$ cat config.mk
export PLATFORM = ihp-sg13g2
export DESIGN_NAME = imem_prefetch_buffer
export DESIGN_NICKNAME = d
export VERILOG_FILES = /design/src/rtl/imem_pkg.sv /design/src/rtl/imem_fifo.sv /design/src/rtl/imem_prefetch_buffer.sv
export SDC_FILE = /design/constraint.sdc
export NUM_CORES = 1
export LEC_CHECK = 0
export ABC_CLOCK_PERIOD_IN_PS = 2900
export BUFFER_PORTS_ARGS = -buffer_cell sg13g2_buf_1
export CELL_PAD_IN_SITES_DETAIL_PLACEMENT = 1
export CELL_PAD_IN_SITES_GLOBAL_PLACEMENT = 1
export CORE_AREA = 22 22 263 266
export DETAILED_ROUTE_END_ITERATION = 12
export DIE_AREA = 0 0 285 288
export HOLD_SLACK_MARGIN = 0.05
export PLACE_DENSITY = 0.95
export SLEW_MARGIN = 30
export SYNTH_ARGS = -nofsm -noshare
export SYNTH_HDL_FRONTEND = slang
export SYNTH_SLANG_ARGS = --single-unit
$ cat constraint.sdc
create_clock -name clk_i -period 2.9 [get_ports clk_i]
set_input_delay 0.145 -clock clk_i [delete_from_list [all_inputs] [get_ports clk_i]]
set_output_delay 0.145 -clock clk_i [all_outputs]
set_load 0.01 [all_outputs]
$ cat src/rtl/imem_pkg.sv
// Shared constants and the FIFO entry layout for the instruction prefetch buffer.
package imem_pkg;

    localparam logic [31:0] DEFAULT_BOOT_ADDR = 32'h0000_0080;
    localparam int          MAX_OUTSTANDING   = 2;

    typedef struct packed {
        logic [31:0] addr;
        logic [31:0] data;
        logic        err;
    } imem_entry_t;

    localparam int ENTRY_W = $bits(imem_entry_t);

endpackage

$ cat src/rtl/imem_fifo.sv
// Registered FIFO of fetched instructions; no bypass, so a push shows up on the head one cycle later.
module imem_fifo
    import imem_pkg::*;
#(
    parameter int DEPTH = 4
) (
    input  logic                     clk,
    input  logic                     rst_n,
    input  logic                     push,
    input  logic                     pop,
    input  logic                     flush,
    input  logic [ENTRY_W-1:0]       wdata,
    output logic [$clog2(DEPTH):0]   count,
    output logic [ENTRY_W-1:0]       head
);

    localparam int PW = $clog2(DEPTH);

    logic [ENTRY_W-1:0] mem [DEPTH];
    logic [PW-1:0]      rd_ptr;
    logic [PW-1:0]      wr_ptr;
    logic [PW:0]        count_q;

    // Pointers are PW bits wide, so they wrap modulo DEPTH on their own.
    always_ff @(posedge clk or negedge rst_n) begin
        if (!rst_n) begin
            for (int i = 0; i < DEPTH; i++) begin
                mem[i] <= '0;
            end
            rd_ptr  <= '0;
            wr_ptr  <= '0;
            count_q <= '0;
        end else if (flush) begin
            rd_ptr  <= '0;
            wr_ptr  <= '0;
            count_q <= '0;
        end else begin
            if (push) begin
                mem[wr_ptr] <= wdata;
                wr_ptr      <= wr_ptr + 1'b1;
            end
            if (pop) begin
                rd_ptr <= rd_ptr + 1'b1;
            end
            if (push && !pop) begin
                count_q <= count_q + 1'b1;
            end else if (!push && pop) begin
                count_q <= count_q - 1'b1;
            end
        end
    end

    assign count = count_q;
    assign head  = mem[rd_ptr];

endmodule

$ cat src/rtl/imem_prefetch_buffer.sv
// Sequential instruction prefetcher: OBI-style fetch with up to two requests in flight,
// PC-tagged instruction FIFO toward the decoder, and branch flush with response discard.
module imem_prefetch_buffer
    import imem_pkg::*;
#(
    parameter int          DEPTH     = 4,
    parameter logic [31:0] BOOT_ADDR = DEFAULT_BOOT_ADDR
) (
    input  logic        clk_i,
    input  logic        rst_ni,
    input  logic        req_i,
    input  logic        branch_i,
    input  logic [31:0] branch_addr_i,
    output logic        instr_req_o,
    output logic [31:0] instr_addr_o,
    input  logic        instr_gnt_i,
    input  logic        instr_rvalid_i,
    input  logic [31:0] instr_rdata_i,
    input  logic        instr_err_i,
    output logic        valid_o,
    input  logic        ready_i,
    output logic [31:0] rdata_o,
    output logic [31:0] addr_o,
    output logic        err_o,
    output logic        busy_o
);

    localparam int CW = $clog2(DEPTH) + 1;

    logic [31:0]        fetch_addr_q;
    logic [31:0]        resp_addr_q;
    logic [31:0]        held_addr_q;
    logic [1:0]         outstanding_q;
    logic [1:0]         outstanding_d;
    logic [1:0]         discard_q;
    logic               stale_q;
    logic               pending_q;
    logic [CW-1:0]      count_q;
    logic [CW:0]        fill;
    logic               credit;
    logic               granted;
    logic               push;
    logic               pop;
    logic [31:0]        branch_target;
    logic               unused_branch_lsbs;
    imem_entry_t        push_entry;
    imem_entry_t        head_entry;
    logic [ENTRY_W-1:0] head_bits;

    assign branch_target      = {branch_addr_i[31:2], 2'b00};
    assign unused_branch_lsbs = ^branch_addr_i[1:0];

    // Credit counts in-flight requests against free FIFO slots so a push can never overflow.
    assign fill   = (CW+1)'(outstanding_q) + (CW+1)'(count_q);
    assign credit = req_i && (outstanding_q < 2'(MAX_OUTSTANDING)) && (fill < (CW+1)'(DEPTH));

    // A request already on the bus (pending or stale) stays up until granted.
    assign instr_req_o  = rst_ni && (stale_q || pending_q || credit);
    assign instr_addr_o = stale_q ? held_addr_q : fetch_addr_q;

    assign granted       = instr_req_o && instr_gnt_i;
    assign outstanding_d = outstanding_q + 2'(granted) - 2'(instr_rvalid_i);
    assign push          = instr_rvalid_i && !branch_i && (discard_q == 2'd0);
    assign valid_o       = (count_q != '0);
    assign pop           = valid_o && ready_i && !branch_i;
    assign busy_o        = (outstanding_q != 2'd0);

    always_ff @(posedge clk_i or negedge rst_ni) begin
        if (!rst_ni) begin
            fetch_addr_q  <= BOOT_ADDR;
            resp_addr_q   <= BOOT_ADDR;
            held_addr_q   <= BOOT_ADDR;
            outstanding_q <= 2'd0;
            discard_q     <= 2'd0;
            stale_q       <= 1'b0;
            pending_q     <= 1'b0;
        end else begin
            outstanding_q <= outstanding_d;
            pending_q     <= instr_req_o && !instr_gnt_i && !branch_i && !stale_q;
            if (branch_i) begin
                fetch_addr_q <= branch_target;
                resp_addr_q  <= branch_target;
                // Everything still owed after this cycle belongs to the old path.
                discard_q    <= outstanding_d;
                stale_q      <= instr_req_o && !instr_gnt_i;
                if (!stale_q) begin
                    held_addr_q <= fetch_addr_q;
                end
            end else begin
                if (granted && !stale_q) begin
                    fetch_addr_q <= fetch_addr_q + 32'd4;
                end
                if (push) begin
                    resp_addr_q <= resp_addr_q + 32'd4;
                end
                discard_q <= discard_q + 2'(stale_q && instr_gnt_i)
                                       - 2'(instr_rvalid_i && (discard_q != 2'd0));
                if (stale_q && instr_gnt_i) begin
                    stale_q <= 1'b0;
                end
            end
        end
    end

    assign push_entry.addr = resp_addr_q;
    assign push_entry.data = instr_rdata_i;
    assign push_entry.err  = instr_err_i;

    imem_fifo #(
        .DEPTH (DEPTH)
    ) u_fifo (
        .clk   (clk_i),
        .rst_n (rst_ni),
        .push  (push),
        .pop   (pop),
        .flush (branch_i),
        .wdata (push_entry),
        .count (count_q),
        .head  (head_bits)
    );

    assign head_entry = head_bits;
    assign rdata_o    = head_entry.data;
    assign addr_o     = head_entry.addr;
    assign err_o      = head_entry.err;

endmodule

==> impl_metrics.toml, run 1 <==
[drt]
dr.pass1.iters = 5
drt_wl_total_um = 67800
viasPerCell = 7.27
wl_metal2_um = 38600
avgRoutedWirePerCell_um = 41.9
ant_nets = 0
vias = 11800
wl_metal4_um = 1620
post-route-drc-count = 0
dr_wl_metal3_um = 27600
drt_iter0_drc = 659

[clock_network]
ctsLongestPathBuffers = 3
cts.reportedPaths.clkPinSlew_ps = 30
cts_root_buffer = "buf_8"
htreeDepth = 3
numClockSinks = 357
clk_latency_ps = 320
cts_buffers = 54
cts_tree = "built"
cts_setup_buffers = 0

[die]
die_h_um = 288
die_w_um = 285
io-pin-count = 172
row_count = 64
tap_cells = 0
start_util_pct = 53.4
core_sq_um = 58200
fp.dieArea_sq_um = 82100

[logic_synthesis]
synth_top_area_share_pct = 56.3
synth-seq-cells = 357
ys_types = 37
synth_area_leaders = "dfrbpq_1, mux2_1, mux4_1"
ys.warnings.count = 1
synth_top_cell_by_area = "dfrbpq_1"
ys_top_cells_by_count = "dfrbpq_1, mux2_1, nand2_1"
yosys_most_used_dff = "dfrbpq_1"
synthCells = 1321
yosysMostFrequentCell = "dfrbpq_1"
synth-seq-area-share_pct = 56.3
avgSynthCellArea_sq_um = 23.5
syn_area_sq_um = 31100

[pwr]
ir_drop_mv = 4.97
switchingPower_mw = 3.38
p_int_mw = 12.8
swShare_pct = 20.9
p_leak_nw = 1550
p_clk_share_pct = 25.4
p_per_area_nw_per_um2 = 458
seq_power_share_pct = 57.4
comb_power_share_pct = 17.2

[timing]
fmax_ghz = 0.498
fin_crit_ps = 2010
maxSlewHeadroom_pct = 67.3
fin_tns_setup_ps = 0
drv_fanout = 0
drv_slew = 0
setup_ws_ps = 892
rsz0062_at_grt = "no"
finalCritPeriodShare_pct = 69.2
worst_pin_slew_ps = 821
setup_viol = 0
hold_viol_final = 0
skew_ps = 7.50

[worst_setup_path]
required_ps = 3090
rr_worst_depth = 6
cp_max_fo = 8
worstSetupStartpointType = "flip-flop"
r2r_slack_ps = 890
cp.arrival_ps = 2200
reg2reg_from = "discard_q[0]$_DFF_PN0_"
endpoint_kind = "flip-flop"
worstSetupPathType = "flip-flop to flip-flop"
r2r-end = "u_fifo.mem[5]$_DFFE_PN0P_"

[grt]
grt_pass1_vias = 12700
grt_first_pass_wirelength_um = 102000
antenna_found_initial = 0
grt_max_degree = 9
grt_overflow = 0
grt_use_total_pct = 10.6

[layout]
nets = 1687
fin_cells = 1617
final_layout_size_suffix_gt1_share_pct = 4.89
num_antenna_cells = 0
syn_to_final_growth_pct = 13.7

[hold_path]
hold_path_end = "u_fifo.mem[160]$_DFFE_PN0P_"
hp-class = "input port to flip-flop"
hold_depth = 2
hold_path_startpoint = "instr_rdata_i[29]"

[placement]
pre_cts_slack_ps = 765
gp_congestion = 0.533
hpwl_um = 47900
io_buffers = 167
place_inst = 1520

[outcome]
status = "completed"

[run]
cap_viol_max_count = 0
==> logic make-up after synthesis <==
| group | after synthesis | synth area share, % |
|---|---|---|
| flip-flops | 357 | 56.3 |
| buffers and inverters | 171 | 4.69 |
| AO/OA/AOI/OAI | 101 | 3.24 |
| AND/OR/NAND/NOR | 280 | 8.25 |
| multiplexers | 366 | 25.4 |
| other | 1 | 0.0234 |
| XOR/XNOR | 45 | 2.10 |
==> cell usage in the layout (no fill, tap or decap), types with 13 or more instances in the layout <==
master         synthesis  routed
dfrbpq_1             357     357
nor4_1                38      38
xnor2_1               26      26
and2_1                22      22
buf_2                 51      13
nand2_1               74      74
mux4_1                63      63
buf_16                 1      48
o21ai_1               53      53
nor3_1                23      23
nand4_1               21      21
buf_1                 66     318
nor2_1                33      33
inv_1                 36      36
dlygate4sd3_1          0      39
a21oi_1               28      28
xor2_1                19      19
mux2_1               303     303
nand3_1               21      21
==> stage by stage <==
step | total power, mW | util [%] | cell area (sq um) | hold slack (ps)
floorplan | 11.0 | - | 31100 | 198
global placement | 11.7 | 55.5 | 32300 | 262
detailed placement | 12.0 | 55.5 | 32300 | 263
CTS | 16.2 | 60.7 | 35300 | 50.4
global route | 16.7 | 60.7 | 35300 | 50.6
finish | 16.2 | 60.7 | 35300 | 76.7
==> routing by layer <==
metal / global-route usage [%] / part of all wire (%)
Metal2: 28.2 / 57
Metal3: 15.2 / 41
Metal4: 0.275 / 2.4
Metal5: 0 / 0
==> worst max-delay path by stage <==
stage / from / to / slack, ps / cells after the start
final: discard_q[0]$_DFF_PN0_ / u_fifo.mem[5]$_DFFE_PN0P_ / 890 / 6
after global routing: discard_q[0]$_DFF_PN0_ / u_fifo.mem[5]$_DFFE_PN0P_ / 690 / 6
after CTS: discard_q[0]$_DFF_PN0_ / u_fifo.mem[13]$_DFFE_PN0P_ / 850 / 6
after detailed placement: instr_rvalid_i / u_fifo.mem[5]$_DFFE_PN0P_ / 770 / 7
after global placement: instr_rvalid_i / u_fifo.mem[158]$_DFFE_PN0P_ / 880 / 7
after floorplan: fetch_addr_q[3]$_DFFE_PN0P_ / fetch_addr_q[25]$_DFFE_PN0P_ / 1590 / 8
==> power by group through the flow <==
stage	clock, mW	combinational (mW)	sequential [mW]
after global placement	0	2.57	9.17
final	4.11	2.79	9.29
after global routing	4.27	3.02	9.39
after detailed placement	0	2.70	9.29
after CTS	4.11	2.82	9.29
after floorplan	0	1.98	8.97
==> layout make-up <==
class	count	area, sq um
inverter	36	196
clock buffer	58	2410
multi-input combinational	792	12100
fill	3167	22800
tie	2	14.5
timing repair buffer	372	3100
sequential	357	17500
==> critical path, stage by stage (launching register included) <==
cell and delay, ps:
dfrbpq_1 210, nand2b_1 230, nor2_1 130, nand4_1 700
buf_8 250, buf_1 160, mux2_1 190
==> registers in the layout (all words and copies together), names as in the netlist <==
register,count
u_fifo.mem,252
held_addr_q,32
fetch_addr_q,30
resp_addr_q,30
u_fifo.count,3
discard_q,2
outstanding_q,2
u_fifo.rd_ptr,2
u_fifo.wr_ptr,2
pending_q,1
stale_q,1
==> what timing repair did <==
action | CTS | global route
endpoints found under the hold margin | 81 | 1
resized for setup | 0 | 0
hold buffers | 38 | 1
Power figures use the tool's default switching activity.
==> run 2, diff against run 1 <==
--- a/config.mk
+++ b/config.mk
@@ -5,15 +5,15 @@
 export SDC_FILE = /design/constraint.sdc
 export NUM_CORES = 1
 export LEC_CHECK = 0
-export ABC_CLOCK_PERIOD_IN_PS = 2900
+export ABC_CLOCK_PERIOD_IN_PS = 1900
 export BUFFER_PORTS_ARGS = -buffer_cell sg13g2_buf_1
 export CELL_PAD_IN_SITES_DETAIL_PLACEMENT = 1
 export CELL_PAD_IN_SITES_GLOBAL_PLACEMENT = 1
-export CORE_AREA = 22 22 263 266
+export CORE_AREA = 22 22 273 276
 export DETAILED_ROUTE_END_ITERATION = 12
-export DIE_AREA = 0 0 285 288
+export DIE_AREA = 0 0 295 298
 export HOLD_SLACK_MARGIN = 0.05
-export PLACE_DENSITY = 0.95
+export PLACE_DENSITY = 0.93
 export SLEW_MARGIN = 30
 export SYNTH_ARGS = -nofsm -noshare
 export SYNTH_HDL_FRONTEND = slang
==> constraint.sdc (replaced) <==
create_clock -name clk_i -period 1.9 [get_ports clk_i]
set_input_delay 0.095 -clock clk_i [delete_from_list [all_inputs] [get_ports clk_i]]
set_output_delay 0.095 -clock clk_i [all_outputs]
set_load 0.01 [all_outputs]
==> run 2 against run 1 <==
  * Combinational power increased by 55%
  * First-iteration DRC count shrank 7.6%
  * Sequential power rose by 52%
  * Design area up 1.6%
  * Clock skew up 5.1 ps
  * Critical endpoint is now rdata_o[10]
  * Total power rose by 53%
  * Utilization shrank 4.2 points
  * Critical path type is now flip-flop to output pin
  * Register-to-register slack lost 610 ps
  * Clock power up 53%
==> impl_metrics.toml, run 2 (synthesis gave the netlist of run 1 again) <==
[layout]
multi_input_area_sq_um = 12100
fin_cells = 1658
final_layout_size_suffix_gt1_share_pct = 5.13
num_antenna_cells = 0
largest_reg_flops = 252
syn_to_final_growth_pct = 15.5
regArea_sq_um = 17500
top_register = "u_fifo.mem"
top_regs = "u_fifo.mem x252, held_addr_q x32"
final_cell_mix = "dfrbpq_1, buf_1, mux2_1, nand2_1, dlygate4sd3_1"
fillerInstances = 3609
mostFrequentLayoutCell = "dfrbpq_1"
nets = 1728

[timing]
setup_viol = 0
worst_pin_slew_ps = 489
maxSlewHeadroom_pct = 80.5
rsz0062_at_grt = "no"
drv_slew = 0
finalCritPeriodShare_pct = 89.6
skew_ps = 12.6
fin_tns_setup_ps = 0
setup_ws_ps = 198
hold_viol_final = 0
drv_fanout = 0
fmax_ghz = 0.588
fin_crit_ps = 1700

[clock_network]
cts_setup_buffers = 0
cts.reportedPaths.clkPinSlew_ps = 30
cts_root_buffer = "buf_8"
clk_latency_ps = 330
numClockSinks = 357
cts_tree = "built"
htreeDepth = 3
cts_buffers = 54
cts.repair.resized = 0
ctsLongestPathBuffers = 3

[hold_path]
hp-class = "input port to flip-flop"

[placement]
gp_congestion = 0.524
io_buffers = 167
place_inst = 1535
pre_cts_slack_ps = 301
hpwl_um = 49400

[drt]
avgRoutedWirePerCell_um = 41.1
dr.pass1.iters = 7
viasPerCell = 7.21
drt_iter0_drc = 609
drt_wl_total_um = 68100
post-route-drc-count = 0
ant_nets = 0
vias = 12000

[grt]
grt_overflow = 0
grt_max_degree = 9
grt_use_total_pct = 10.0
grt_first_pass_wirelength_um = 102000
grt_pass1_vias = 12800
antenna_found_initial = 0

[die]
core_sq_um = 63500
die_w_um = 295
start_util_pct = 49.0
row_count = 67
fp.dieArea_sq_um = 87900
io-pin-count = 172
tap_cells = 0
die_h_um = 298

[pwr]
p_per_area_nw_per_um2 = 688
p_leak_nw = 1840
ir_drop_mv = 5.81
p_total_mw = 24.7

[worst_setup_path]
worstSetupStartpointType = "flip-flop"
endpoint_kind = "output pin"
cp.arrival_ps = 1610
crit_path_top_delay_cell = "dfrbpq_1"
worstSetupPathType = "flip-flop to output pin"
required_ps = 1800
crit_chain = "buf_4 -> buf_4 -> buf_4 -> mux4_1 -> buf_1"
cp_max_fo = 8
cpMostUsedCell = "buf_4"
slowest_delay_ps = 330

[outcome]
status = "completed"

[run]
cap_viol_max_count = 0
## run 2: path summary, 6_finish.rpt
| path | from | end | slack [ps] | depth (start not counted) |
|---|---|---|---|---|
| max | u_fifo.rd_ptr[0]$_DFFE_PN0P_ | rdata_o[10] | 200 | 5 |
| min | instr_rvalid_i | outstanding_q[0]$_DFF_PN0_ | 100 | 3 |
| max reg2reg | fetch_addr_q[3]$_DFFE_PN0P_ | fetch_addr_q[21]$_DFFE_PN0P_ | 280 | 6 |
| min reg2reg | held_addr_q[0]$_DFFE_PN0P_ | held_addr_q[0]$_DFFE_PN0P_ | 270 | 1 |
| max in group asynchronous | rst_ni | u_fifo.mem[203]$_DFFE_PN0P_ | 700 | 6 |
| min in group asynchronous | rst_ni | resp_addr_q[23]$_DFFE_PN0P_ | 160 | 2 |
## run 2: what timing repair did
item                                    in CTS  in global routing
hold buffers                                65                  0
hold endpoints to repair                   194                  0
endpoints found under the setup margin       0                  0
## run 2: power breakdown
part           switching (mW)  internal, mW
clock network            2.23          4.03
registers               0.984          13.1
logic                    1.90          2.42
total                    5.11          19.6
## run 2: area by class of cell
cell class,count,area share (%)
flip-flops and latches,357,48.7
clock buffers,58,6.72
multi-input cells,792,33.8
repair buffers,413,10.2
inverters,36,0.546
tie cells,2,0.0404
## run 2: critical path: cells and delay by family (launching register included)
family	cells	cell delay [ps]
buffers and inverters	4	670
flip-flops	1	330
multiplexers	1	280
## run 2: layer usage
| metal | wire length (um) | track usage (%) | vias up |
|---|---|---|---|
| Metal5 | 8 | 0 | - |
| Metal2 | 37400 | 26.1 | 5918 |
| Metal4 | 1960 | 0.399 | 2 |
| Metal3 | 28700 | 14.8 | 264 |
| Metal1 | - | - | 5769 |
## run 2: stage by stage
step,hold slack [ps],util [%],instance area [sq um]
2_1_floorplan,148,-,31100
3_3_place_gp,262,51.1,32400
3_5_place_dp,266,51.1,32400
4_1_cts,77.1,56.6,35900
5_1_grt,101,56.6,35900
6_report,97.1,56.6,35900
==> run 3, diff against run 2 <==
--- a/config.mk
+++ b/config.mk
@@ -9,12 +9,13 @@
 export BUFFER_PORTS_ARGS = -buffer_cell sg13g2_buf_1
 export CELL_PAD_IN_SITES_DETAIL_PLACEMENT = 1
 export CELL_PAD_IN_SITES_GLOBAL_PLACEMENT = 1
-export CORE_AREA = 22 22 273 276
+export CORE_AREA = 22 22 272 275
 export DETAILED_ROUTE_END_ITERATION = 12
-export DIE_AREA = 0 0 295 298
+export DIE_AREA = 0 0 294 297
 export HOLD_SLACK_MARGIN = 0.05
-export PLACE_DENSITY = 0.93
+export PLACE_DENSITY = 0.94
 export SLEW_MARGIN = 30
 export SYNTH_ARGS = -nofsm -noshare
 export SYNTH_HDL_FRONTEND = slang
+export SYNTH_HIERARCHICAL = 1
 export SYNTH_SLANG_ARGS = --single-unit
==> run 3 against run 2 <==
  * Routed wire length is 3.2% higher
  * Flip-flop and latch count is 8 higher
  * Sequential share of layout area grew 0.13 points
  * Final cell count shrank 1.4%
  * Area after synthesis rose by 1.7%
  * Total power down 3.2%
  * Register-to-register slack worse by 80 ps
  * Global-route usage up 0.29 points
  * Clock skew decreased by 1.0 ps
==> impl_metrics.toml, run 3 <==
[hold_path]
hold_depth = 3
hp-class = "input port to flip-flop"
hold_path_end = "resp_addr_q[31]$_DFFE_PN0P_"
hold_path_startpoint = "branch_addr_i[31]"

[grt]
grt_use_total_pct = 10.3
grt_first_pass_wirelength_um = 105000
grt_overflow = 0
antenna_found_initial = 0
grt_max_degree = 9
grt_pass1_vias = 12800

[die]
die_h_um = 297
fp.dieArea_sq_um = 87300
tap_cells = 0
start_util_pct = 50.8
row_count = 66
core_sq_um = 62300
io-pin-count = 172
die_w_um = 294

[layout]
mostFrequentLayoutCell = "dfrbpq_1"
syn_to_final_growth_pct = 15.8
fillerInstances = 3437
largest_reg_flops = 260
top_register = "u_fifo/mem"
nets = 1705
final_cell_mix = "dfrbpq_1, mux2_1, buf_1, mux4_1, dlygate4sd3_1"
num_antenna_cells = 0
final_layout_size_suffix_gt1_share_pct = 6.18
regArea_sq_um = 17900
final_cell_area_sq_um = 36600
multi_input_area_sq_um = 12300
top_regs = "u_fifo/mem x260, held_addr_q x32"

[timing]
setup_ws_ps = 147
worst_pin_slew_ps = 426
finalCritPeriodShare_pct = 92.2
rsz0062_at_grt = "no"
hold_viol_final = 0
drv_fanout = 0
fin_crit_ps = 1750
fmax_ghz = 0.571
fin_tns_setup_ps = 0
maxSlewHeadroom_pct = 83.0
drv_slew = 0
setup_viol = 0
skew_ps = 11.6

[logic_synthesis]
synth_area_leaders = "dfrbpq_1, mux2_1, mux4_1"
syn_area_sq_um = 31600
yosysMostFrequentCell = "dfrbpq_1"
synth_top_area_share_pct = 56.6
ys_top_cells_by_count = "dfrbpq_1, mux2_1, mux4_1"
synth-seq-area-share_pct = 56.6
ys.warnings.count = 4
ys_types = 34
synthCells = 1245
synth-seq-cells = 365
yosys_most_used_dff = "dfrbpq_1"
synth_top_cell_by_area = "dfrbpq_1"
avgSynthCellArea_sq_um = 25.4

[outcome]
status = "completed"

[worst_setup_path]
crit_start = "stale_q$_DFFE_PN0P_"
cp_max_fo = 8
r2r-end = "fetch_addr_q[25]$_DFFE_PN0P_"
worstSetupPathType = "flip-flop to output pin"
r2r_slack_ps = 200
worstSetupStartpointType = "flip-flop"
endpoint_kind = "output pin"
rr_worst_depth = 5
cp.arrival_ps = 1660
reg2reg_from = "fetch_addr_q[9]$_DFFE_PN0P_"
required_ps = 1800

[drt]
vias = 11900
viasPerCell = 7.29
ant_nets = 0
post-route-drc-count = 0
drt_wl_total_um = 70300
avgRoutedWirePerCell_um = 43.0
dr.pass1.iters = 4
drt_iter0_drc = 728

[run]
cap_viol_max_count = 0

[pwr]
p_leak_nw = 1730
p_int_mw = 19.0
p_clk_share_pct = 26.5
swShare_pct = 20.5
switchingPower_mw = 4.90
ir_drop_mv = 7.85
p_per_area_nw_per_um2 = 653
comb_power_share_pct = 16.6
seq_power_share_pct = 56.9

[clock_network]
cts.reportedPaths.clkPinSlew_ps = 30
cts_root_buffer = "buf_8"
clk_latency_ps = 330
cts_setup_buffers = 0
htreeDepth = 3
cts_buffers = 55
cts_tree = "built"
numClockSinks = 365
ctsLongestPathBuffers = 3

[placement]
hpwl_um = 47900
gp_congestion = 0.534
io_buffers = 169
pre_cts_slack_ps = 256
placed_area_sq_um = 33100
==> run 3: worst max-delay path by stage <==
stage,slack (ps),cells past startpoint,endpoint
floorplan,470,10,u_fifo/mem[111]$_DFFE_PN0P_
global placement,270,6,fetch_addr_q[29]$_DFFE_PN0P_
detailed placement,260,6,fetch_addr_q[29]$_DFFE_PN0P_
CTS,90,6,instr_addr_o[15]
global route,50,7,instr_addr_o[2]
finish,150,7,instr_addr_o[2]
==> run 3: cell families after synthesis <==
kind of cell | share of synthesized area, %
AO/OA/AOI/OAI | 1.92
flip-flops | 56.6
other | 0.0230
XOR/XNOR | 2.25
multiplexers | 27.5
AND/OR/NAND/NOR | 7.39
buffers and inverters | 4.39
==> run 3: cell type report <==
cell class | instances | area share [%]
Sequential cell | 365 | 48.9
Multi-Input combinational cell | 755 | 33.7
Timing Repair Buffer | 422 | 10.3
Inverter | 26 | 0.387
Tie cell | 8 | 0.159
Clock buffer | 58 | 6.59
==> run 3: critical path, cell delays in order (launching register included) <==
cell,delay [ps]
dfrbpq_1,190
buf_1,190
buf_2,180
buf_1,200
buf_1,220
nand2_1,130
o21ai_1,90
buf_1,130
==> run 3: metal layers <==
metal	GRT usage, %	routed length, um
Metal2	26.8	38800
Metal4	0.338	2150
Metal3	15.3	29400
Metal5	0	0
==> run 3: power by group through the flow <==
| stage | Sequential [mW] | Combinational [mW] | Clock (mW) |
|---|---|---|---|
| global placement | 13.5 | 3.66 | 0 |
| CTS | 13.6 | 3.99 | 6.31 |
| global route | 13.7 | 4.27 | 6.58 |
| detailed placement | 13.6 | 3.81 | 0 |
| floorplan | 13.3 | 2.63 | 0 |
| finish | 13.6 | 3.98 | 6.33 |
==> run 3: what timing repair did <==
action	in CTS	in global routing
hold endpoints to repair	190	0
resized for setup	0	2
hold buffers	64	0
setup endpoints to repair	0	9
==> run 3: through the flow <==
step / std cells / util (%) / power (mW) / hold WS, ps
floorplan: 1252 / - / 15.9 / 192
global placement: 1512 / 53.2 / 17.2 / 263
detailed placement: 1512 / 53.2 / 17.4 / 269
CTS: 1634 / 58.8 / 23.9 / 62.6
global route: 1634 / 58.8 / 24.6 / 77.7
finish: 1634 / 58.8 / 23.9 / 90.3
